This design was run with modified .lib files in place of the original ASAP7 PDK's. Gate delays, capacitances and power were changed (see the excerpt below), so these are not the results of the original ASAP7. The PDK's .lef, .gds and wire RC files are unchanged.

File: src/rtl/axi_lite_arb_pkg.sv
// Shared types and the round-robin pick helper for the AXI4-Lite arbiter.
package axi_lite_arb_pkg;

  localparam int MAX_MASTERS = 8;
  localparam int PTR_W       = 3;

  typedef enum logic [1:0] {
    WR_IDLE = 2'd0,
    WR_ADDR = 2'd1,
    WR_RESP = 2'd2
  } wr_state_e;

  typedef enum logic [1:0] {
    RD_IDLE = 2'd0,
    RD_ADDR = 2'd1,
    RD_DATA = 2'd2
  } rd_state_e;

  typedef enum logic [1:0] {
    OKAY   = 2'd0,
    EXOKAY = 2'd1,
    SLVERR = 2'd2,
    DECERR = 2'd3
  } axi_resp_e;

  // First requester at or after ptr wins; unused upper request bits must be zero.
  function automatic logic [MAX_MASTERS-1:0] rr_pick(input logic [MAX_MASTERS-1:0] req,
                                                     input logic [PTR_W-1:0]       ptr);
    logic [MAX_MASTERS-1:0] gnt;
    logic                   found;
    gnt   = '0;
    found = 1'b0;
    for (int i = 0; i < MAX_MASTERS; i++) begin
      if (!found && (i >= int'(ptr)) && req[i]) begin
        gnt[i] = 1'b1;
        found  = 1'b1;
      end
    end
    for (int i = 0; i < MAX_MASTERS; i++) begin
      if (!found && (i < int'(ptr)) && req[i]) begin
        gnt[i] = 1'b1;
        found  = 1'b1;
      end
    end
    return gnt;
  endfunction

endpackage

File: src/rtl/rr_arbiter.sv
// Round-robin arbiter: combinational one-hot pick, pointer moves past the served master.
module rr_arbiter
  import axi_lite_arb_pkg::*;
#(
  parameter int N = 2
) (
  input  logic         clk,
  input  logic         rst_n,
  input  logic [N-1:0] req,
  input  logic         advance,
  input  logic [N-1:0] served,
  output logic [N-1:0] grant
);

  logic [PTR_W-1:0]       ptr_q;
  logic [PTR_W-1:0]       ptr_d;
  logic [MAX_MASTERS-1:0] req_ext;
  logic [MAX_MASTERS-1:0] pick;
  logic                   unused_pick;

  always_comb begin
    req_ext        = '0;
    req_ext[N-1:0] = req;
    pick           = rr_pick(req_ext, ptr_q);
    grant          = pick[N-1:0];
  end

  assign unused_pick = ^pick;

  // Pointer lands on the master after the one just served, wrapping at N.
  always_comb begin
    ptr_d = ptr_q;
    for (int i = 0; i < N; i++) begin
      ptr_d = (advance && served[i]) ? ((i == N-1) ? '0 : PTR_W'(i + 1)) : ptr_d;
    end
  end

  always_ff @(posedge clk or negedge rst_n) begin
    if (!rst_n) begin
      ptr_q <= '0;
    end else begin
      ptr_q <= ptr_d;
    end
  end

endmodule

File: src/rtl/axi_lite_arbiter.sv
// N-to-1 AXI4-Lite arbiter with independent round-robin write and read paths,
// one outstanding transaction per direction, combinational forwarding once granted.
module axi_lite_arbiter
  import axi_lite_arb_pkg::*;
#(
  parameter int NUM_MASTERS = 2,
  parameter int ADDR_WIDTH  = 32,
  parameter int DATA_WIDTH  = 32
) (
  input  logic                                    aclk,
  input  logic                                    aresetn,
  input  logic [NUM_MASTERS*ADDR_WIDTH-1:0]       s_awaddr,
  input  logic [NUM_MASTERS*3-1:0]                s_awprot,
  input  logic [NUM_MASTERS-1:0]                  s_awvalid,
  output logic [NUM_MASTERS-1:0]                  s_awready,
  input  logic [NUM_MASTERS*DATA_WIDTH-1:0]       s_wdata,
  input  logic [NUM_MASTERS*(DATA_WIDTH/8)-1:0]   s_wstrb,
  input  logic [NUM_MASTERS-1:0]                  s_wvalid,
  output logic [NUM_MASTERS-1:0]                  s_wready,
  output logic [1:0]                              s_bresp,
  output logic [NUM_MASTERS-1:0]                  s_bvalid,
  input  logic [NUM_MASTERS-1:0]                  s_bready,
  input  logic [NUM_MASTERS*ADDR_WIDTH-1:0]       s_araddr,
  input  logic [NUM_MASTERS*3-1:0]                s_arprot,
  input  logic [NUM_MASTERS-1:0]                  s_arvalid,
  output logic [NUM_MASTERS-1:0]                  s_arready,
  output logic [DATA_WIDTH-1:0]                   s_rdata,
  output logic [1:0]                              s_rresp,
  output logic [NUM_MASTERS-1:0]                  s_rvalid,
  input  logic [NUM_MASTERS-1:0]                  s_rready,
  output logic [ADDR_WIDTH-1:0]                   m_awaddr,
  output logic [2:0]                              m_awprot,
  output logic                                    m_awvalid,
  input  logic                                    m_awready,
  output logic [DATA_WIDTH-1:0]                   m_wdata,
  output logic [DATA_WIDTH/8-1:0]                 m_wstrb,
  output logic                                    m_wvalid,
  input  logic                                    m_wready,
  input  logic [1:0]                              m_bresp,
  input  logic                                    m_bvalid,
  output logic                                    m_bready,
  output logic [ADDR_WIDTH-1:0]                   m_araddr,
  output logic [2:0]                              m_arprot,
  output logic                                    m_arvalid,
  input  logic                                    m_arready,
  input  logic [DATA_WIDTH-1:0]                   m_rdata,
  input  logic [1:0]                              m_rresp,
  input  logic                                    m_rvalid,
  output logic                                    m_rready,
  output logic [NUM_MASTERS-1:0]                  wr_grant,
  output logic [NUM_MASTERS-1:0]                  rd_grant
);

  localparam int N      = NUM_MASTERS;
  localparam int STRB_W = DATA_WIDTH / 8;

  wr_state_e    wr_state_q, wr_state_d;
  logic [N-1:0] wr_grant_q, wr_grant_d;
  logic         aw_done_q, aw_done_d;
  logic         w_done_q, w_done_d;
  logic         wr_adv;
  logic         aw_hs, w_hs;
  logic [N-1:0] wr_pick;

  rd_state_e    rd_state_q, rd_state_d;
  logic [N-1:0] rd_grant_q, rd_grant_d;
  logic         rd_adv;
  logic [N-1:0] rd_pick;

  rr_arbiter #(.N(N)) u_wr_arb (
    .clk     (aclk),
    .rst_n   (aresetn),
    .req     (s_awvalid),
    .advance (wr_adv),
    .served  (wr_grant_q),
    .grant   (wr_pick)
  );

  rr_arbiter #(.N(N)) u_rd_arb (
    .clk     (aclk),
    .rst_n   (aresetn),
    .req     (s_arvalid),
    .advance (rd_adv),
    .served  (rd_grant_q),
    .grant   (rd_pick)
  );

  // Write path: next state plus AND-OR muxing from the one-hot grant.
  always_comb begin
    wr_state_d = wr_state_q;
    wr_grant_d = wr_grant_q;
    aw_done_d  = aw_done_q;
    w_done_d   = w_done_q;
    wr_adv     = 1'b0;
    aw_hs      = 1'b0;
    w_hs       = 1'b0;
    m_awaddr   = '0;
    m_awprot   = '0;
    m_awvalid  = 1'b0;
    m_wdata    = '0;
    m_wstrb    = '0;
    m_wvalid   = 1'b0;
    m_bready   = 1'b0;
    s_awready  = '0;
    s_wready   = '0;
    s_bvalid   = '0;
    s_bresp    = 2'b00;
    case (wr_state_q)
      WR_IDLE: begin
        if (|s_awvalid) begin
          wr_grant_d = wr_pick;
          aw_done_d  = 1'b0;
          w_done_d   = 1'b0;
          wr_state_d = WR_ADDR;
        end else begin
          wr_grant_d = '0;
        end
      end
      WR_ADDR: begin
        for (int i = 0; i < N; i++) begin
          m_awaddr = m_awaddr | (s_awaddr[i*ADDR_WIDTH +: ADDR_WIDTH] & {ADDR_WIDTH{wr_grant_q[i]}});
          m_awprot = m_awprot | (s_awprot[i*3 +: 3] & {3{wr_grant_q[i]}});
          m_wdata  = m_wdata  | (s_wdata[i*DATA_WIDTH +: DATA_WIDTH] & {DATA_WIDTH{wr_grant_q[i]}});
          m_wstrb  = m_wstrb  | (s_wstrb[i*STRB_W +: STRB_W] & {STRB_W{wr_grant_q[i]}});
        end
        m_awvalid = (|(s_awvalid & wr_grant_q)) & ~aw_done_q;
        m_wvalid  = (|(s_wvalid & wr_grant_q)) & ~w_done_q;
        s_awready = wr_grant_q & {N{m_awready & ~aw_done_q}};
        s_wready  = wr_grant_q & {N{m_wready & ~w_done_q}};
        aw_hs     = m_awvalid & m_awready;
        w_hs      = m_wvalid & m_wready;
        aw_done_d = aw_done_q | aw_hs;
        w_done_d  = w_done_q | w_hs;
        if ((aw_done_q | aw_hs) && (w_done_q | w_hs)) begin
          wr_state_d = WR_RESP;
        end else begin
          wr_state_d = WR_ADDR;
        end
      end
      WR_RESP: begin
        m_bready = |(s_bready & wr_grant_q);
        s_bvalid = wr_grant_q & {N{m_bvalid}};
        s_bresp  = m_bresp;
        if (m_bvalid && m_bready) begin
          wr_adv     = 1'b1;
          wr_grant_d = '0;
          wr_state_d = WR_IDLE;
        end else begin
          wr_state_d = WR_RESP;
        end
      end
      default: begin
        wr_grant_d = '0;
        wr_state_d = WR_IDLE;
      end
    endcase
  end

  always_ff @(posedge aclk or negedge aresetn) begin
    if (!aresetn) begin
      wr_state_q <= WR_IDLE;
      wr_grant_q <= '0;
      aw_done_q  <= 1'b0;
      w_done_q   <= 1'b0;
    end else begin
      wr_state_q <= wr_state_d;
      wr_grant_q <= wr_grant_d;
      aw_done_q  <= aw_done_d;
      w_done_q   <= w_done_d;
    end
  end

  // Read path: one address handshake, then forward R to the granted master.
  always_comb begin
    rd_state_d = rd_state_q;
    rd_grant_d = rd_grant_q;
    rd_adv     = 1'b0;
    m_araddr   = '0;
    m_arprot   = '0;
    m_arvalid  = 1'b0;
    m_rready   = 1'b0;
    s_arready  = '0;
    s_rvalid   = '0;
    s_rdata    = '0;
    s_rresp    = 2'b00;
    case (rd_state_q)
      RD_IDLE: begin
        if (|s_arvalid) begin
          rd_grant_d = rd_pick;
          rd_state_d = RD_ADDR;
        end else begin
          rd_grant_d = '0;
        end
      end
      RD_ADDR: begin
        for (int i = 0; i < N; i++) begin
          m_araddr = m_araddr | (s_araddr[i*ADDR_WIDTH +: ADDR_WIDTH] & {ADDR_WIDTH{rd_grant_q[i]}});
          m_arprot = m_arprot | (s_arprot[i*3 +: 3] & {3{rd_grant_q[i]}});
        end
        m_arvalid = |(s_arvalid & rd_grant_q);
        s_arready = rd_grant_q & {N{m_arready}};
        if (m_arvalid && m_arready) begin
          rd_state_d = RD_DATA;
        end else begin
          rd_state_d = RD_ADDR;
        end
      end
      RD_DATA: begin
        m_rready = |(s_rready & rd_grant_q);
        s_rvalid = rd_grant_q & {N{m_rvalid}};
        s_rdata  = m_rdata;
        s_rresp  = m_rresp;
        if (m_rvalid && m_rready) begin
          rd_adv     = 1'b1;
          rd_grant_d = '0;
          rd_state_d = RD_IDLE;
        end else begin
          rd_state_d = RD_DATA;
        end
      end
      default: begin
        rd_grant_d = '0;
        rd_state_d = RD_IDLE;
      end
    endcase
  end

  always_ff @(posedge aclk or negedge aresetn) begin
    if (!aresetn) begin
      rd_state_q <= RD_IDLE;
      rd_grant_q <= '0;
    end else begin
      rd_state_q <= rd_state_d;
      rd_grant_q <= rd_grant_d;
    end
  end

  assign wr_grant = wr_grant_q;
  assign rd_grant = rd_grant_q;

endmodule
File: config.mk
export PLATFORM = asap7
export DESIGN_NAME = axi_lite_arbiter
export DESIGN_NICKNAME = d
export VERILOG_FILES = /design/src/rtl/axi_lite_arb_pkg.sv /design/src/rtl/rr_arbiter.sv /design/src/rtl/axi_lite_arbiter.sv
export SDC_FILE = /design/constraint.sdc
export NUM_CORES = 1
export LEC_CHECK = 0
export ABC_CLOCK_PERIOD_IN_PS = 160
export BC_NLDM_LIB_FILES = /design/modified/asap7sc7p5t_AO_RVT_FF_nldm_211120.lib /design/modified/asap7sc7p5t_INVBUF_RVT_FF_nldm_220122.lib /design/modified/asap7sc7p5t_OA_RVT_FF_nldm_211120.lib /design/modified/asap7sc7p5t_SIMPLE_RVT_FF_nldm_211120.lib /design/modified/asap7sc7p5t_SEQ_RVT_FF_nldm_220123.lib
export BUFFER_PORTS_ARGS = -buffer_cell BUFx2_ASAP7_75t_R
export CAP_MARGIN = 0
export CELL_PAD_IN_SITES_DETAIL_PLACEMENT = 0
export CELL_PAD_IN_SITES_GLOBAL_PLACEMENT = 1
export CORE_MARGIN = 2
export CORE_UTILIZATION = 16
export CORNER = BC
export CTS_BUF_LIST = BUFx2_ASAP7_75t_R BUFx4_ASAP7_75t_R BUFx8_ASAP7_75t_R
export DETAILED_ROUTE_END_ITERATION = 16
export GPL_TIMING_DRIVEN = 1
export PLACE_DENSITY_LB_ADDON = 0.1
export SKIP_LAST_GASP = 1
export SLEW_MARGIN = 20
export SYNTH_ARGS = -nofsm -noshare
export SYNTH_HDL_FRONTEND = slang
export SYNTH_SLANG_ARGS = --single-unit
File: constraint.sdc
# times in ps, capacitances in fF
create_clock -name aclk -period 160 [get_ports aclk]
set_input_delay 32 -clock aclk [delete_from_list [all_inputs] [get_ports aclk]]
set_output_delay 32 -clock aclk [all_outputs]
set_load 0.5 [all_outputs]
File: asap7_excerpts/config.mk
# Some lines of asap7/config.mk
# A value set with ?= is a default, which the design's own settings replace.
export DONT_USE_CELLS          = *x1p*_ASAP7* *xp*_ASAP7*
export DONT_USE_CELLS          += SDF* ICG*
export PLACE_DENSITY ?= 0.60
export MIN_ROUTING_LAYER       ?= M2
export MIN_CLK_ROUTING_LAYER   ?= M4
export MAX_ROUTING_LAYER       ?= M7
File: asap7_excerpts/tech.lef
# Some lines of asap7/lef/asap7_tech_1x_201209.lef
LAYER M2
  TYPE ROUTING ;
  DIRECTION HORIZONTAL ;
  WIDTH 0.018 ;
  PITCH 0.045 0.036 ;
END M2
LAYER M3
  TYPE ROUTING ;
  DIRECTION VERTICAL ;
  PITCH 0.036 ;
  WIDTH 0.018 ;
END M3
LAYER M4
  TYPE ROUTING ;
  DIRECTION HORIZONTAL ;
  PITCH 0.048 ;
  WIDTH 0.024 ;
END M4
LAYER M5
  TYPE ROUTING ;
  DIRECTION VERTICAL ;
  PITCH 0.048 ;
  WIDTH 0.024 ;
END M5
LAYER M6
  TYPE ROUTING ;
  DIRECTION HORIZONTAL ;
  PITCH 0.064 ;
  WIDTH 0.032 ;
END M6
LAYER M7
  TYPE ROUTING ;
  DIRECTION VERTICAL ;
  PITCH 0.064 ;
  WIDTH 0.032 ;
  TYPE ROUTING ;
  DIRECTION VERTICAL ;
END M7
# Some lines of asap7/lef/asap7sc7p5t_28_R_1x_220121a.lef
SITE asap7sc7p5t
  CLASS CORE ;
  SIZE 0.054 BY 0.270 ;
END asap7sc7p5t
File: asap7_excerpts/setRC.tcl
# Some lines of asap7/setRC.tcl
# kohm/um and fF/um, for estimates until the routed wires are extracted.
set_layer_rc -layer M2 -resistance 4.62311E-02 -capacitance 1.84542E-01
set_layer_rc -layer M3 -resistance 3.63251E-02 -capacitance 1.53955E-01
set_layer_rc -layer M4 -resistance 2.03083E-02 -capacitance 1.89434E-01
set_layer_rc -layer M5 -resistance 1.93005E-02 -capacitance 1.71593E-01
set_layer_rc -layer M6 -resistance 1.18619E-02 -capacitance 1.76146E-01
set_layer_rc -layer M7 -resistance 1.25311E-02 -capacitance 1.47030E-01
set_wire_rc -signal -resistance 3.23151E-02 -capacitance 1.73323E-01
set_wire_rc -clock -resistance 5.13971E-02 -capacitance 1.44549E-01
File: asap7_excerpts/modified/cells.lib
/* modified .lib (not the original values) */
/* An excerpt, not the whole library; the values are the modified ones that the flow read. Cells:
   for some kinds of gate, the type with the most total area after synthesis of run 1. Some cells of
   the worst setup path after synthesis of run 1 are included. Some of that path's arcs have their
   delay table, with only the index points near the path's slews and loads. Of an arc's conditions,
   only those that set its delay on the path are kept. Further tables are examples, with their first
   few index points only. All files have the units and conditions of the first. Everything else is
   left out. */
/* /design/modified/asap7sc7p5t_AO_RVT_FF_nldm_211120.lib (modified) */
library (asap7sc7p5t_AO_RVT_FF_nldm_211120) {
  delay_model : table_lookup;
  capacitive_load_unit (1,ff);
  leakage_power_unit : "1pW";
  time_unit : "1ps";
  voltage_unit : "1V";
  nom_voltage : 0.77;
  lu_table_template (delay_template_7x7_x1) {
    variable_1 : input_net_transition;
    variable_2 : total_output_net_capacitance;
  }
  power_lut_template (power_template_7x7_x1) {
    variable_1 : input_transition_time;
    variable_2 : total_output_net_capacitance;
  }
  cell (AO32x1_ASAP7_75t_R) {
    area : 0.11664;
    leakage_power () {
      value : 74.5654;
    }
    pin (Y) {
      direction : output;
      function : "(A1 * A2 * A3) + (B1 * B2)";
      internal_power () {
        related_pin : "B2";
        when : "(!A1 * !A2 * !A3 * B1)";
        rise_power (power_template_7x7_x1) {
          index_1 ("5, 10");
          index_2 ("0.72, 1.44, 2.88");
          values ( \
            "0.167864, 0.173971, 0.180901", \
            "0.163087, 0.168767, 0.175644" \
          );
        }
      }
    }
    pin (A1) {
      direction : input;
      capacitance : 0.722713;
    }
    pin (A2) {
      direction : input;
      capacitance : 0.610658;
    }
    pin (A3) {
      direction : input;
      capacitance : 0.672682;
    }
    pin (B1) {
      direction : input;
      capacitance : 0.631682;
    }
    pin (B2) {
      direction : input;
      capacitance : 0.576016;
    }
  }
  cell (AO32x2_ASAP7_75t_R) {
    area : 0.13122;
    pin (Y) {
      direction : output;
      function : "(A1 * A2 * A3) + (B1 * B2)";
      timing () {
        related_pin : "B1";
        timing_sense : positive_unate;
        timing_type : combinational;
        when : "(A1 * A2 * !A3 * B2)";
        cell_rise (delay_template_7x7_x1) {
          index_1 ("5, 10, 20, 40");
          index_2 ("1.44, 2.88");
          values ( \
            "18.4456, 21.1788", \
            "19.7476, 22.4933", \
            "22.3048, 25.0251", \
            "26.7581, 29.526" \
          );
        }
      }
    }
    pin (A1) {
      direction : input;
      capacitance : 0.730499;
    }
    pin (A2) {
      direction : input;
      capacitance : 0.610407;
    }
    pin (A3) {
      direction : input;
      capacitance : 0.67238;
    }
    pin (B1) {
      direction : input;
      capacitance : 0.633567;
    }
    pin (B2) {
      direction : input;
      capacitance : 0.57672;
    }
  }
}
/* /design/modified/asap7sc7p5t_INVBUF_RVT_FF_nldm_220122.lib (modified) */
library (asap7sc7p5t_INVBUF_RVT_FF_nldm_211120) {
  lu_table_template (delay_template_7x7_x1) {
    variable_1 : input_net_transition;
    variable_2 : total_output_net_capacitance;
  }
  cell (BUFx2_ASAP7_75t_R) {
    area : 0.0729;
    leakage_power () {
      value : 60.0152;
    }
    pin (Y) {
      direction : output;
      function : "A";
    }
    pin (A) {
      direction : input;
      capacitance : 0.623205;
    }
  }
  cell (BUFx6f_ASAP7_75t_R) {
    area : 0.1458;
    pin (Y) {
      direction : output;
      function : "A";
      timing () {
        related_pin : "A";
        timing_sense : positive_unate;
        timing_type : combinational;
        cell_rise (delay_template_7x7_x1) {
          index_1 ("5, 10, 20");
          index_2 ("5.76, 11.52, 23.04");
          values ( \
            "13.7798, 16.9229, 22.6958", \
            "15.4565, 18.5723, 24.3428", \
            "18.1901, 21.3194, 27.1249" \
          );
        }
      }
    }
    pin (A) {
      direction : input;
      capacitance : 1.43981;
    }
  }
  cell (INVx1_ASAP7_75t_R) {
    area : 0.04374;
    leakage_power () {
      value : 25.7668;
    }
    pin (Y) {
      direction : output;
      function : "!A";
    }
    pin (A) {
      direction : input;
      capacitance : 0.629019;
    }
  }
  cell (INVx4_ASAP7_75t_R) {
    area : 0.08748;
    pin (Y) {
      direction : output;
      function : "!A";
      timing () {
        related_pin : "A";
        timing_sense : negative_unate;
        timing_type : combinational;
        cell_rise (delay_template_7x7_x1) {
          index_1 ("20, 40");
          index_2 ("2.88, 5.76");
          values ( \
            "6.19169, 8.40581", \
            "8.20527, 11.1303" \
          );
        }
      }
    }
    pin (A) {
      direction : input;
      capacitance : 2.38584;
    }
  }
}
/* /design/modified/asap7sc7p5t_OA_RVT_FF_nldm_211120.lib (modified) */
library (asap7sc7p5t_OA_RVT_FF_nldm_211120) {
  lu_table_template (delay_template_7x7_x1) {
    variable_1 : input_net_transition;
    variable_2 : total_output_net_capacitance;
  }
  cell (OA211x2_ASAP7_75t_R) {
    area : 0.11664;
    leakage_power () {
      value : 69.2181;
    }
    pin (Y) {
      direction : output;
      function : "(A1 * B * C) + (A2 * B * C)";
      timing () {
        related_pin : "A1";
        timing_sense : positive_unate;
        timing_type : combinational;
        cell_rise (delay_template_7x7_x1) {
          index_1 ("5, 10");
          index_2 ("1.44, 2.88, 5.76");
          values ( \
            "20.7141, 23.8005, 28.8981", \
            "22.2332, 25.2172, 30.3393" \
          );
        }
      }
    }
    pin (A1) {
      direction : input;
      capacitance : 0.535754;
    }
    pin (A2) {
      direction : input;
      capacitance : 0.564715;
    }
    pin (B) {
      direction : input;
      capacitance : 0.432647;
    }
    pin (C) {
      direction : input;
      capacitance : 0.442788;
    }
  }
}
/* /design/modified/asap7sc7p5t_SIMPLE_RVT_FF_nldm_211120.lib (modified) */
library (asap7sc7p5t_SIMPLE_RVT_FF_nldm_250407) {
  lu_table_template (delay_template_7x7) {
    variable_1 : input_net_transition;
    variable_2 : total_output_net_capacitance;
  }
  power_lut_template (power_template_7x7) {
    variable_1 : input_transition_time;
    variable_2 : total_output_net_capacitance;
  }
  cell (AND3x1_ASAP7_75t_R) {
    area : 0.08748;
    cell_leakage_power : 42.5583;
    leakage_power () {
      value : 42.5583;
    }
    pin (Y) {
      direction : output;
      function : "(A * B * C)";
      timing () {
        related_pin : "C";
        timing_sense : positive_unate;
        timing_type : combinational;
        cell_rise (delay_template_7x7) {
          index_1 ("10, 20, 40");
          index_2 ("0.72, 1.44");
          values ( \
            "21.7209, 24.8932", \
            "23.1832, 26.3662", \
            "25.2902, 28.5622" \
          );
        }
      }
      internal_power () {
        related_pin : "C";
        rise_power (power_template_7x7) {
          index_1 ("5, 10");
          index_2 ("0.72, 1.44, 2.88");
          values ( \
            "0.387474, 0.397996, 0.410694", \
            "0.376048, 0.386457, 0.399195" \
          );
        }
      }
    }
    pin (A) {
      direction : input;
      capacitance : 0.672922;
    }
    pin (B) {
      direction : input;
      capacitance : 0.63082;
    }
    pin (C) {
      direction : input;
      capacitance : 0.66478;
    }
  }
  cell (NAND2x1_ASAP7_75t_R) {
    area : 0.08748;
    cell_leakage_power : 68.6414;
    leakage_power () {
      value : 68.6414;
    }
    pin (Y) {
      direction : output;
      function : "(!A) + (!B)";
      timing () {
        related_pin : "A";
        timing_sense : negative_unate;
        timing_type : combinational;
        cell_rise (delay_template_7x7) {
          index_1 ("5, 10");
          index_2 ("0.72, 1.44, 2.88");
          values ( \
            "7.28964, 9.17177, 12.8303", \
            "8.83034, 10.7237, 14.4072" \
          );
        }
      }
    }
    pin (A) {
      direction : input;
      capacitance : 1.32715;
    }
    pin (B) {
      direction : input;
      capacitance : 1.32908;
    }
  }
  cell (NOR2x1_ASAP7_75t_R) {
    area : 0.08748;
    cell_leakage_power : 43.1205;
    leakage_power () {
      value : 43.1205;
    }
    pin (Y) {
      direction : output;
      function : "(!A * !B)";
      timing () {
        related_pin : "A";
        timing_sense : negative_unate;
        timing_type : combinational;
        cell_rise (delay_template_7x7) {
          index_1 ("5, 10");
          index_2 ("0.72, 1.44");
          values ( \
            "6.58985, 8.42458", \
            "7.77353, 9.66682" \
          );
        }
      }
    }
    pin (A) {
      direction : input;
      capacitance : 1.00228;
    }
    pin (B) {
      direction : input;
      capacitance : 1.01585;
    }
  }
  cell (OR3x1_ASAP7_75t_R) {
    area : 0.08748;
    cell_leakage_power : 77.1751;
    leakage_power () {
      value : 77.1751;
    }
    pin (Y) {
      direction : output;
      function : "(A) + (B) + (C)";
      timing () {
        related_pin : "A";
        timing_sense : positive_unate;
        timing_type : combinational;
        cell_rise (delay_template_7x7) {
          index_1 ("5, 10, 20");
          index_2 ("0.72, 1.44, 2.88");
          values ( \
            "10.0854, 12.1868, 16.1255", \
            "11.5061, 13.6102, 17.5564", \
            "13.4467, 15.5811, 19.5814" \
          );
        }
      }
    }
    pin (A) {
      direction : input;
      capacitance : 0.869414;
    }
    pin (B) {
      direction : input;
      capacitance : 0.815539;
    }
    pin (C) {
      direction : input;
      capacitance : 0.859536;
    }
  }
  cell (TIEHIx1_ASAP7_75t_R) {
    area : 0.04374;
    cell_leakage_power : 0.864846;
    leakage_power () {
      value : 0.864846;
    }
    pin (H) {
      direction : output;
      function : "1";
    }
  }
}
/* /design/modified/asap7sc7p5t_SEQ_RVT_FF_nldm_220123.lib (modified) */
library (asap7sc7p5t_SEQ_RVT_FF_nldm_220123) {
  lu_table_template (delay_template_7x7) {
    variable_1 : input_net_transition;
    variable_2 : total_output_net_capacitance;
  }
  power_lut_template (passive_power_template_7x1) {
    variable_1 : input_transition_time;
  }
  cell (DFFASRHQNx1_ASAP7_75t_R) {
    area : 0.37908;
    leakage_power () {
      value : 188.764;
    }
    pin (QN) {
      direction : output;
      function : "IQN";
      timing () {
        related_pin : "CLK";
        timing_sense : non_unate;
        timing_type : rising_edge;
        cell_fall (delay_template_7x7) {
          index_1 ("5, 10");
          index_2 ("2.88, 5.76, 11.52, 23.04");
          values ( \
            "38.3404, 46.2397, 58.9791, 81.7199", \
            "39.6015, 47.4984, 60.2373, 82.9586" \
          );
        }
      }
    }
    pin (CLK) {
      direction : input;
      capacitance : 0.548436;
      internal_power () {
        when : "(!D * !RESETN * !SETN * !QN)";
        rise_power (passive_power_template_7x1) {
          index_1 ("5, 10");
          values ( \
            "0.505095, 0.497787" \
          );
        }
      }
    }
    pin (D) {
      direction : input;
      capacitance : 0.679538;
    }
    pin (RESETN) {
      direction : input;
      capacitance : 0.875171;
    }
    pin (SETN) {
      direction : input;
      capacitance : 1.26926;
    }
    ff (IQN,IQNN) {
      clear : "!SETN";
      clocked_on : "CLK";
      next_state : "!D";
      preset : "!RESETN";
    }
  }
}
The following results are with the modified .lib, not the original.
# Cells and area after synthesis of run 1, for the excerpt's cell types
synth_cells_by_type:
  columns: ["lib_cell", "count", "total_area_um2"]
  rows:
  - ["AO32x1", 104, 12.131]
  - ["AND3x1", 53, 4.636]
  - ["DFFASRHQNx1", 12, 4.549]
  - ["BUFx2", 24, 1.750]
  - ["BUFx6f", 9, 1.312]
  - ["AO32x2", 5, 0.656]
  - ["NAND2x1", 5, 0.437]
  - ["INVx1", 8, 0.350]
  - ["NOR2x1", 4, 0.350]
  - ["OA211x2", 3, 0.350]
  - ["INVx4", 1, 0.087]
  - ["OR3x1", 1, 0.087]
  - ["TIEHIx1", 1, 0.044]
  - ["types not in the excerpt (9)", 45, 4.330]
  - ["total", 275, 31.070]

# Slew, load and delay along the worst setup path after synthesis of run 1
# No wires, ideal clock.
synth_launch:
  kind: "register to output"
  launch_clk_at_ps: 0.0
synth_arcs:
  columns: ["lib_cell", "pins", "edges", "input_slew_ps", "load_cap_fF", "cell_delay_ps"]
  rows:
  - ["DFFASRHQNx1", "CLK -> QN", "rise -> fall", 0.0, 6.43, 46.5]
  - ["INVx4", "A -> Y", "fall -> rise", 35.7, 3.94, 8.8]
  - ["AND3x1", "C -> Y", "rise -> rise", 10.6, 1.44, 25.0]
  - ["BUFx6f", "A -> Y", "rise -> rise", 16.7, 12.04, 20.7]
  - ["BUFx6f", "A -> Y", "rise -> rise", 16.7, 6.31, 17.6]
  - ["AO32x2", "B1 -> Y", "rise -> rise", 10.6, 0.50, 18.1]
synth_path_end:
  arrival_time_ps: 136.6
  t_required_ps: 128.0
  path_slack_ps: -8.6

The following results are with the modified .lib, not the original.
==> impl_metrics.tcl, run 1 <==
set metrics [dict create \
    startpoint_type "register" \
    avgViaCountPerCell 6.92 \
    dr_wl_m4_um 562 \
    grt_max_degree 22 \
    crit_chain "INVx4, AND3x4, BUFx3, AO32x1, BUFx2" \
    fin_worst_skew_ps 1.18 \
    synthMostInstantiatedCell "AO32x1_ASAP7_75t_R" \
    place_inst 808 \
    portBuffers 425 \
    fin_worst_hold_slack_ps 0.824 \
    synth_commonest_cells "AO32x1_ASAP7_75t_R (104), AND3x1_ASAP7_75t_R (53), BUFx2_ASAP7_75t_R (24)" \
    layout.cells.non_filler 843 \
    power.total_w 0.00157 \
    synth_largest_area_cell "AO32x1_ASAP7_75t_R" \
    synth.cell_area_um2 31.1 \
    grt_overflow 0 \
    finalSetupViolations 159 \
    synthesis.instances 275 \
    drtPass1Iterations 4 \
    timing.critical_path.arrival_ps 184 \
    postSynthAreaPerCell_um2 0.113 \
    ant_nets 0 \
    ys_dominant_reg_cell "DFFASRHQNx1_ASAP7_75t_R" \
    synth_area_leaders "AO32x1_ASAP7_75t_R (39%), AND3x1_ASAP7_75t_R (15%), DFFASRHQNx1_ASAP7_75t_R (15%)" \
    ports 426 \
    design.final.nets 1008 \
    clk_root_buffer_cell "BUFx4_ASAP7_75t_R" \
    placement_rows 51 \
    synth-warning-count 1 \
    drc 0 \
    critical_path.slowest_cell "DFFASRHQNx1_ASAP7_75t_R" \
    n_antenna_cell 0 \
    power.density_mw_per_mm2 21300 \
    hp-class "input pin to async pin" \
    grt.total_usage_pct 8.64 \
    cts_tree "done" \
    dieArea_um2 322 \
    drt_iter0_drcs 114 \
    failing_checks "negative setup slack" \
    yosys.area.top_type_share_pct 39.0 \
    post-route-period-util_pct 135 \
    setup.worst_path.end_class "output pin" \
    rsz0062_at_grt "yes" \
    timing.slew.headroom_pct 85.5 \
    required_ps 128 \
    clock.fmax_mhz 4630 \
    vias 5836 \
    leakage_dissipation_nw 42.1 \
    routed_wl_mm 2.52 \
    hold_bufs_at_cts 0 \
    power.ir.vdd_worst_mv 5.79 \
    drv_cap 0 \
    core_um2 191 \
    synth_seq_cells 12 \
    cts-buffers-inserted 3 \
    sequential_share_of_the_synthesized_area_pct 14.6 \
    routedLengthm2_um 747 \
    number_of_global_route_vias_before_repair 5548 \
    post-route-worst-setup-slack_ps -56.0 \
    pre_cts_ws_ps -20.0 \
    timing_worst_setup_path_type "register to output pin" \
    final_hold_viol_count 0 \
    area_growth_pct 138 \
    final_max_slew_viol_count 0 \
    tritoncts_num_sinks 12 \
    initial_core_util_pct 16.3 \
    floorplan_die_width_um 17.9 \
    worst_setup_hold_path_clk_slew_ps 13 \
    dpl.hpwl_mm 2.11 \
    status "complete, but fails checks" \
    wl_m3_um 934 \
    globalplace.congestion 0.574 \
    route.detailed.wl_per_inst_um 2.99 \
    postSynth.asyncResetShare_pct 100 \
    crit_path_max_fanout 11 \
    grt_first_pass_wirelength_mm 3.47 \
    drive_gt1_share_pct 71.7 \
    cts_buffer_depth 2 \
    clkLatencyLatePin_ps 39 \
    cts-htree-levels 1 \
    min_period_ps 216 \
    delay_of_the_slowest_critical_path_stage_ps 41 \
    distinct_cell_type_count_after_synthesis 22 \
    dieHeight_um 17.9 \
    worst_slew_pin_slew_ps 46.5 \
]
[worst max-delay path: cells and delay by family (launching register included)]
family | cells | cell delay [ps]
buffers and inverters | 3 | 47
flip-flops | 1 | 41
AND/OR/NAND/NOR | 1 | 31
AO/OA/AOI/OAI | 1 | 22
[cell usage in the layout, fill, tap and decap left out]
cell type and n:
OA21x2_ASAP7_75t_R 3, AND2x4_ASAP7_75t_R 8, DFFASRHQNx1_ASAP7_75t_R 12, AND3x1_ASAP7_75t_R 49, AND4x1_ASAP7_75t_R 2, INVx1_ASAP7_75t_R 4
BUFx6f_ASAP7_75t_R 35, NOR2x1_ASAP7_75t_R 4, AND3x4_ASAP7_75t_R 4, BUFx2_ASAP7_75t_R 339, OA211x2_ASAP7_75t_R 3, NOR3x1_ASAP7_75t_R 1
NAND2x1_ASAP7_75t_R 5, BUFx10_ASAP7_75t_R 1, AO22x2_ASAP7_75t_R 1, BUFx12f_ASAP7_75t_R 8, TIEHIx1_ASAP7_75t_R 12, BUFx3_ASAP7_75t_R 106
INVx2_ASAP7_75t_R 4, AO32x1_ASAP7_75t_R 104, AO22x1_ASAP7_75t_R 4, AND2x2_ASAP7_75t_R 1, BUFx4f_ASAP7_75t_R 6, INVx5_ASAP7_75t_R 1
BUFx4_ASAP7_75t_R 3, INVx3_ASAP7_75t_R 1, AO21x1_ASAP7_75t_R 12, INVx4_ASAP7_75t_R 2, AO32x2_ASAP7_75t_R 5, OR3x1_ASAP7_75t_R 1
[per-stage QoR]
step	TNS, ps	cell area (um2)	util (%)
final	-7787	74.0	38.7
after global routing	-8533	74.0	38.7
after CTS	-7749	72.3	37.8
after detailed placement	-1413	66.0	34.5
after global placement	-1314	66.0	34.5
after floorplan	-381	31.8	-
[what timing repair did]
item,CTS,global route
endpoints found under the setup margin,160,164
resized for setup,137,40
pin swaps,34,25
setup buffers,14,6
gates cloned,12,4
[cell families (layout without fill, tap and decap cells)]
logic type / after synthesis / after routing / synth area share, %
AO/OA/AOI/OAI: 132 / 132 / 48.8
AND/OR/NAND/NOR: 75 / 75 / 21.8
buffers and inverters: 55 / 510 / 14.6
flip-flops: 12 / 12 / 14.6
other: 1 / 12 / 0.141
[final cells by class]
cell class | instances | area [um2]
well taps | 102 | 2.97
clock buffers | 3 | 0.306
inverters | 12 | 0.758
repair buffers | 495 | 42.1
tie cells | 12 | 0.525
fillers | 1043 | 117
multi-input cells | 207 | 22.8
flip-flops and latches | 12 | 4.55
[path summary, 6_finish.rpt]
path,slack (ps),cells past startpoint,startpoint,endpoint
setup / recovery,-56,5,wr_state_q[0]$_DFFE_PN0P_,m_awaddr[11]
hold / removal,0.8,1,aresetn,w_done_q$_DFFE_PN0P_
setup reg to reg,-17,8,rd_state_q[1]$_DFFE_PN0P_,u_rd_arb.ptr_q[0]$_DFFE_PN0P_
hold reg to reg,41,1,rd_grant[1]$_DFFE_PN0P_,u_rd_arb.ptr_q[0]$_DFFE_PN0P_
max in group asynchronous,150,1,aresetn,u_wr_arb.ptr_q[0]$_DFFE_PN0P_
min in group aclk,15,2,m_arready,rd_state_q[1]$_DFFE_PN0P_
[layer usage]
metal  track usage [%]  vias to the layer above
M1                   -                     2106
M2                15.1                     2857
M3                14.3                      652
M4                8.74                      219
M5                5.23                        2
M6                   0                        0
M7                   0                        -
[flip-flops by register name, summed over array words and instances, names as in the netlist]
signal          cells
wr_grant            2
rd_grant            2
w_done_q            1
aw_done_q           1
rd_state_q          2
u_rd_arb.ptr_q      1
u_wr_arb.ptr_q      1
wr_state_q          2
[report_power, final]
part	internal (W)	total [W]	switching (W)
Combinational	0.000833	0.00131	0.000474
Sequential	0.000160	0.000175	0.0000153
Clock	0.0000529	0.0000919	0.0000390
Total	0.00105	0.00157	0.000528
(Power assumes the default switching activity.)
==> run 2, diff against run 1 <==
PLACE_DENSITY = 0.82   (was unset)
PLACE_DENSITY_LB_ADDON = unset   (was 0.1)
The following results are with the modified .lib, not the original.
==> impl_metrics.tcl, run 2 (synthesis results as in run 1) <==
set metrics [dict create \
    status "complete, but fails checks" \
    failing_checks "negative setup slack" \
    netSwitchingFraction_pct 34.0 \
    dpl.hpwl_mm 2.22 \
    tritoncts_num_sinks 12 \
    p_seq_share_pct 11.1 \
    vias 5988 \
    dieHeight_um 17.9 \
    power.internal_w 0.00104 \
    switchingPower_w 0.000537 \
    grt_overflow 0 \
    grt.total_usage_pct 9.10 \
    crit_path_max_fanout 16 \
    initial_core_util_pct 16.3 \
    n_antenna_cell 0 \
    dieArea_um2 322 \
    final_hold_viol_count 0 \
    layout_commonest_cell "BUFx2_ASAP7_75t_R" \
    power.density_mw_per_mm2 21600 \
    setup.worst_path.end_class "output pin" \
    avgViaCountPerCell 7.11 \
    cpLargestDelayFamily "flip-flops" \
    drtPass1Iterations 4 \
    min_period_ps 215 \
    finalSetupViolations 158 \
    grt_first_pass_wirelength_mm 3.62 \
    timing_worst_setup_path_type "register to output pin" \
    post-route-period-util_pct 135 \
    placement_rows 51 \
    floorplan_die_width_um 17.9 \
    cts_tree "done" \
    area_growth_pct 136 \
    routedLengthm2_um 735 \
    delay_of_the_slowest_critical_path_stage_ps 43 \
    grt_max_degree 46 \
    rsz0062_at_grt "yes" \
    routed_wl_mm 2.64 \
    timing.critical_path.arrival_ps 183 \
    cts-buffers-inserted 3 \
    worst_slew_pin_slew_ps 66.9 \
    critical_path.slowest_cell "DFFASRHQNx1_ASAP7_75t_R" \
    cts-htree-levels 1 \
    dr_wl_m4_um 634 \
    worst-r2r-setup-slack_ps 9 \
    clk_root_buffer_cell "BUFx4_ASAP7_75t_R" \
    ports 426 \
    drc 0 \
    setup_total_negative_slack_ps -7438 \
    clock.fmax_mhz 4640 \
    portBuffers 425 \
    reg2reg_depth 6 \
    place_inst 809 \
    crit_chain "AND2x6, BUFx12f, AO32x1, BUFx2" \
    clkLatencyLatePin_ps 40 \
    power.ir.vdd_worst_mv 7.16 \
    dpl_cell_area_um2 66.0 \
    ant_nets 0 \
    drt_iter0_drcs 115 \
    globalplace.congestion 0.604 \
    critical_r2r_launch "rd_state_q[1]$_DFFE_PN0P_" \
    required_ps 128 \
    most-common-layout-cells "BUFx2_ASAP7_75t_R (339), BUFx3_ASAP7_75t_R (112), AO32x1_ASAP7_75t_R (104)" \
    r2r_end "u_rd_arb.ptr_q[0]$_DFFE_PN0P_" \
    post-route-worst-setup-slack_ps -55.3 \
    core_um2 191 \
    leakage_dissipation_nw 41.6 \
    path_buf_inv 2 \
    number_of_global_route_vias_before_repair 5551 \
    design.final.nets 1006 \
    hp-class "input pin to async pin" \
    startpoint_type "register" \
    combinationalPowerShare_pct 80.8 \
    cts_buffer_depth 2 \
    drv_cap 0 \
    route.detailed.wl_per_inst_um 3.13 \
    final_max_slew_viol_count 0 \
    drive_gt1_share_pct 71.4 \
    wl_m3_um 979 \
    worst_setup_hold_path_clk_slew_ps 14 \
    timing.slew.headroom_pct 79.1 \
    layout.cells.non_filler 842 \
    clkPwrFrac_pct 8.1 \
    fin_worst_skew_ps 0.540 \
    pre_cts_ws_ps -19.9 \
    finalInstanceArea_um2 73.3 \
]
-- run 2: final cells by class --
cell class,instances,area (um2)
clock buffers,4,0.481
well taps,102,2.97
inverters,12,0.714
repair buffers,492,41.4
multi-input cells,208,22.7
tie cells,12,0.525
flip-flops and latches,12,4.55
fillers,951,118
-- run 2: how the worst max path moves through the flow --
stage,slack (ps),depth (start not counted),end,from
after CTS,-54,4,m_awaddr[5],wr_state_q[1]$_DFFE_PN0P_
after floorplan,-8,5,m_awaddr[14],wr_state_q[0]$_DFFE_PN0P_
after global placement,-20,5,m_wdata[25],wr_state_q[0]$_DFFE_PN0P_
after global routing,-60,4,m_wdata[25],wr_state_q[1]$_DFFE_PN0P_
after detailed placement,-20,5,m_wdata[25],wr_state_q[0]$_DFFE_PN0P_
final,-55,4,m_wdata[25],wr_state_q[1]$_DFFE_PN0P_
-- run 2: timing repair --
item | CTS | global route
hold endpoints to repair | 0 | 0
cloned | 17 | 2
endpoints found under the setup margin | 159 | 159
hold buffers | 0 | 0
resized for setup | 138 | 34
setup buffers | 8 | 2
pin swaps | 16 | 30
-- run 2: routing by layer --
layer	GRT usage [%]	vias to the layer above	share of wire (%)
M7	0	-	0
M6	0	0	0
M5	5.48	0	11
M4	9.59	192	24
M3	15.2	736	37
M2	15.4	2955	28
M1	-	2105	-
-- run 2: power groups by stage --
stage | Combinational (W) | Sequential, W | Clock, W
floorplan | 0.000514 | 0.000178 | 0
global placement | 0.000999 | 0.000175 | 0
detailed placement | 0.000998 | 0.000176 | 0
CTS | 0.00126 | 0.000176 | 0.000129
global route | 0.00132 | 0.000177 | 0.000133
finish | 0.00128 | 0.000176 | 0.000127
-- run 2: metrics by stage --
stage | utilization [%] | power, W | hold WS [ps]
2_1_floorplan | - | 0.000692 | 18.1
3_3_place_gp | 34.6 | 0.00117 | 38.9
3_5_place_dp | 34.6 | 0.00117 | 39.6
4_1_cts | 37.9 | 0.00156 | 0.590
5_1_grt | 38.4 | 0.00163 | 0.602
6_report | 38.4 | 0.00158 | 0.694
==> run 3, diff against run 2 <==
MAX_ROUTING_LAYER = M5   (was unset)
SKIP_LAST_GASP = unset   (was 1)
The following results are with the modified .lib, not the original.
==> impl_metrics.tcl, run 3 (synthesis results as in run 1) <==
set metrics [dict create \
    floorplan_die_width_um 17.9 \
    grt_first_pass_wirelength_mm 3.57 \
    n_antenna_cell 0 \
    placement_rows 51 \
    leakage_dissipation_nw 42.1 \
    layout_commonest_cell "BUFx2_ASAP7_75t_R" \
    number_of_global_route_vias_before_repair 5571 \
    hold_bufs_at_cts 0 \
    timing.critical_path.arrival_ps 181 \
    timing_worst_setup_path_type "register to output pin" \
    ports 426 \
    dpl_cell_area_um2 66.3 \
    ant_nets 0 \
    dieHeight_um 17.9 \
    cts_tree "done" \
    power.density_mw_per_mm2 22100 \
    area_growth_pct 138 \
    reg2reg_depth 7 \
    most-common-layout-cells "BUFx2_ASAP7_75t_R (301), BUFx3_ASAP7_75t_R (147), AO32x1_ASAP7_75t_R (104)" \
    utilization_pct 38.7 \
    timing.critical_path.to "m_wdata[26]" \
    worst_slew_pin_slew_ps 49.2 \
    power.total_w 0.00163 \
    dr_wl_m4_um 622 \
    power.ir.vdd_worst_mv 7.18 \
    post-route-period-util_pct 133 \
    grt.total_usage_pct 11.7 \
    dpl.hpwl_mm 2.23 \
    critical_r2r_launch "rd_state_q[1]$_DFFE_PN0P_" \
    clock.fmax_mhz 4690 \
    clk_root_buffer_cell "BUFx4_ASAP7_75t_R" \
    routed_wl_mm 2.62 \
    worst-r2r-setup-slack_ps -0.08 \
    grt_max_degree 28 \
    cts_buffer_depth 2 \
    cts-htree-levels 1 \
    cts-buffers-inserted 3 \
    drv_cap 0 \
    globalplace.congestion 0.681 \
    r2r_end "u_rd_arb.ptr_q[0]$_DFFE_PN0P_" \
    rsz0062_at_grt "yes" \
    design.final.nets 1004 \
    wl_m3_mm 1.02 \
    clkLatencyLatePin_ps 40 \
    initial_core_util_pct 16.3 \
    status "complete, but fails checks" \
    grt_overflow 0 \
    portBuffers 425 \
    critPathLaunch "wr_state_q[1]$_DFFE_PN0P_" \
    setup_total_negative_slack_ps -7247 \
    crit_path_max_fanout 16 \
    core_um2 191 \
    routedLengthm2_um 718 \
    post-route-worst-setup-slack_ps -53.0 \
    setup.worst_path.end_class "output pin" \
    fillers 968 \
    final_hold_viol_count 0 \
    required_ps 128 \
    dieArea_um2 322 \
    fin_worst_hold_slack_ps 0.234 \
    drive_gt1_share_pct 71.8 \
    route.detailed.wl_per_inst_um 3.12 \
    vias 5917 \
    timing.slew.headroom_pct 84.6 \
    fin_worst_skew_ps 0.525 \
    final_max_slew_viol_count 0 \
    finalSetupViolations 159 \
    min_period_ps 213 \
    hp-class "input pin to async pin" \
    failing_checks "negative setup slack" \
    startpoint_type "register" \
    avgViaCountPerCell 7.04 \
    drc 0 \
    finalInstanceArea_um2 74.0 \
    drtPass1Iterations 4 \
    drt_iter0_drcs 107 \
    tritoncts_num_sinks 12 \
    worst_setup_hold_path_clk_slew_ps 15 \
]
run 3: changes by cell type in the layout (fill, tap and decap cells not counted):
cell / delta
BUFx2_ASAP7_75t_R: -38
BUFx3_ASAP7_75t_R: +35
AND3x1_ASAP7_75t_R: -2
AND3x4_ASAP7_75t_R: +2
AO22x1_ASAP7_75t_R: -2
AO22x2_ASAP7_75t_R: +2
BUFx4f_ASAP7_75t_R: +2
AND2x4_ASAP7_75t_R: +1
AND2x6_ASAP7_75t_R: -1
AND3x2_ASAP7_75t_R: -1
run 3: final cells by class:
| class | count | area [um2] | area share, % |
|---|---|---|---|
| Multi-Input combinational cell | 207 | 22.8 | 30.8 |
| Timing Repair Buffer | 491 | 41.9 | 56.7 |
| Sequential cell | 12 | 4.55 | 6.15 |
| Clock buffer | 4 | 0.481 | 0.650 |
| Tie cell | 12 | 0.525 | 0.709 |
| Inverter | 12 | 0.714 | 0.966 |
| Tap cell | 102 | 2.97 | 4.02 |
run 3: metal layers:
layer,vias up,share of wire (%),global-route usage [%]
M1,2099,-,-
M3,777,39,15.5
M6,0,0,-
M4,166,24,8.84
M7,-,0,-
M2,2875,27,15.6
M5,0,10,5.15
run 3: metrics by stage:
step / setup slack, ps / instances
2_1_floorplan: -7.52 / 286
3_3_place_gp: -13.0 / 811
3_5_place_dp: -13.9 / 811
4_1_cts: -53.0 / 837
5_1_grt: -57.0 / 840
6_report: -53.0 / 840
run 3: worst min-delay path by stage:
stage | end | depth (start not counted)
floorplan | aw_done_q$_DFFE_PN0P_ | 0
global placement | u_rd_arb.ptr_q[0]$_DFFE_PN0P_ | 1
detailed placement | u_rd_arb.ptr_q[0]$_DFFE_PN0P_ | 1
CTS | rd_state_q[0]$_DFFE_PN0P_ | 1
global route | rd_state_q[0]$_DFFE_PN0P_ | 1
finish | rd_state_q[0]$_DFFE_PN0P_ | 1
run 3: timing repair:
action / CTS / global route
pin swaps: 15 / 29
setup endpoints to repair: 159 / 161
resized for setup: 170 / 32
hold endpoints to repair: 0 / 0
cloned: 12 / 1
setup buffers: 11 / 2
run 3: power breakdown:
| part | switching [W] | total (W) | internal [W] |
|---|---|---|---|
| combinational | 0.000488 | 0.00133 | 0.000841 |
| clock | 0.0000438 | 0.000130 | 0.0000858 |
| sequential | 0.0000157 | 0.000175 | 0.000160 |
| total | 0.000548 | 0.00163 | 0.00109 |
run 3: critical path, cell delays in order, from the launching register on:
cell	delay [ps]
DFFASRHQNx1_ASAP7_75t_R	42
AND3x4_ASAP7_75t_R	35
BUFx4f_ASAP7_75t_R	25
AO32x1_ASAP7_75t_R	23
BUFx2_ASAP7_75t_R	15
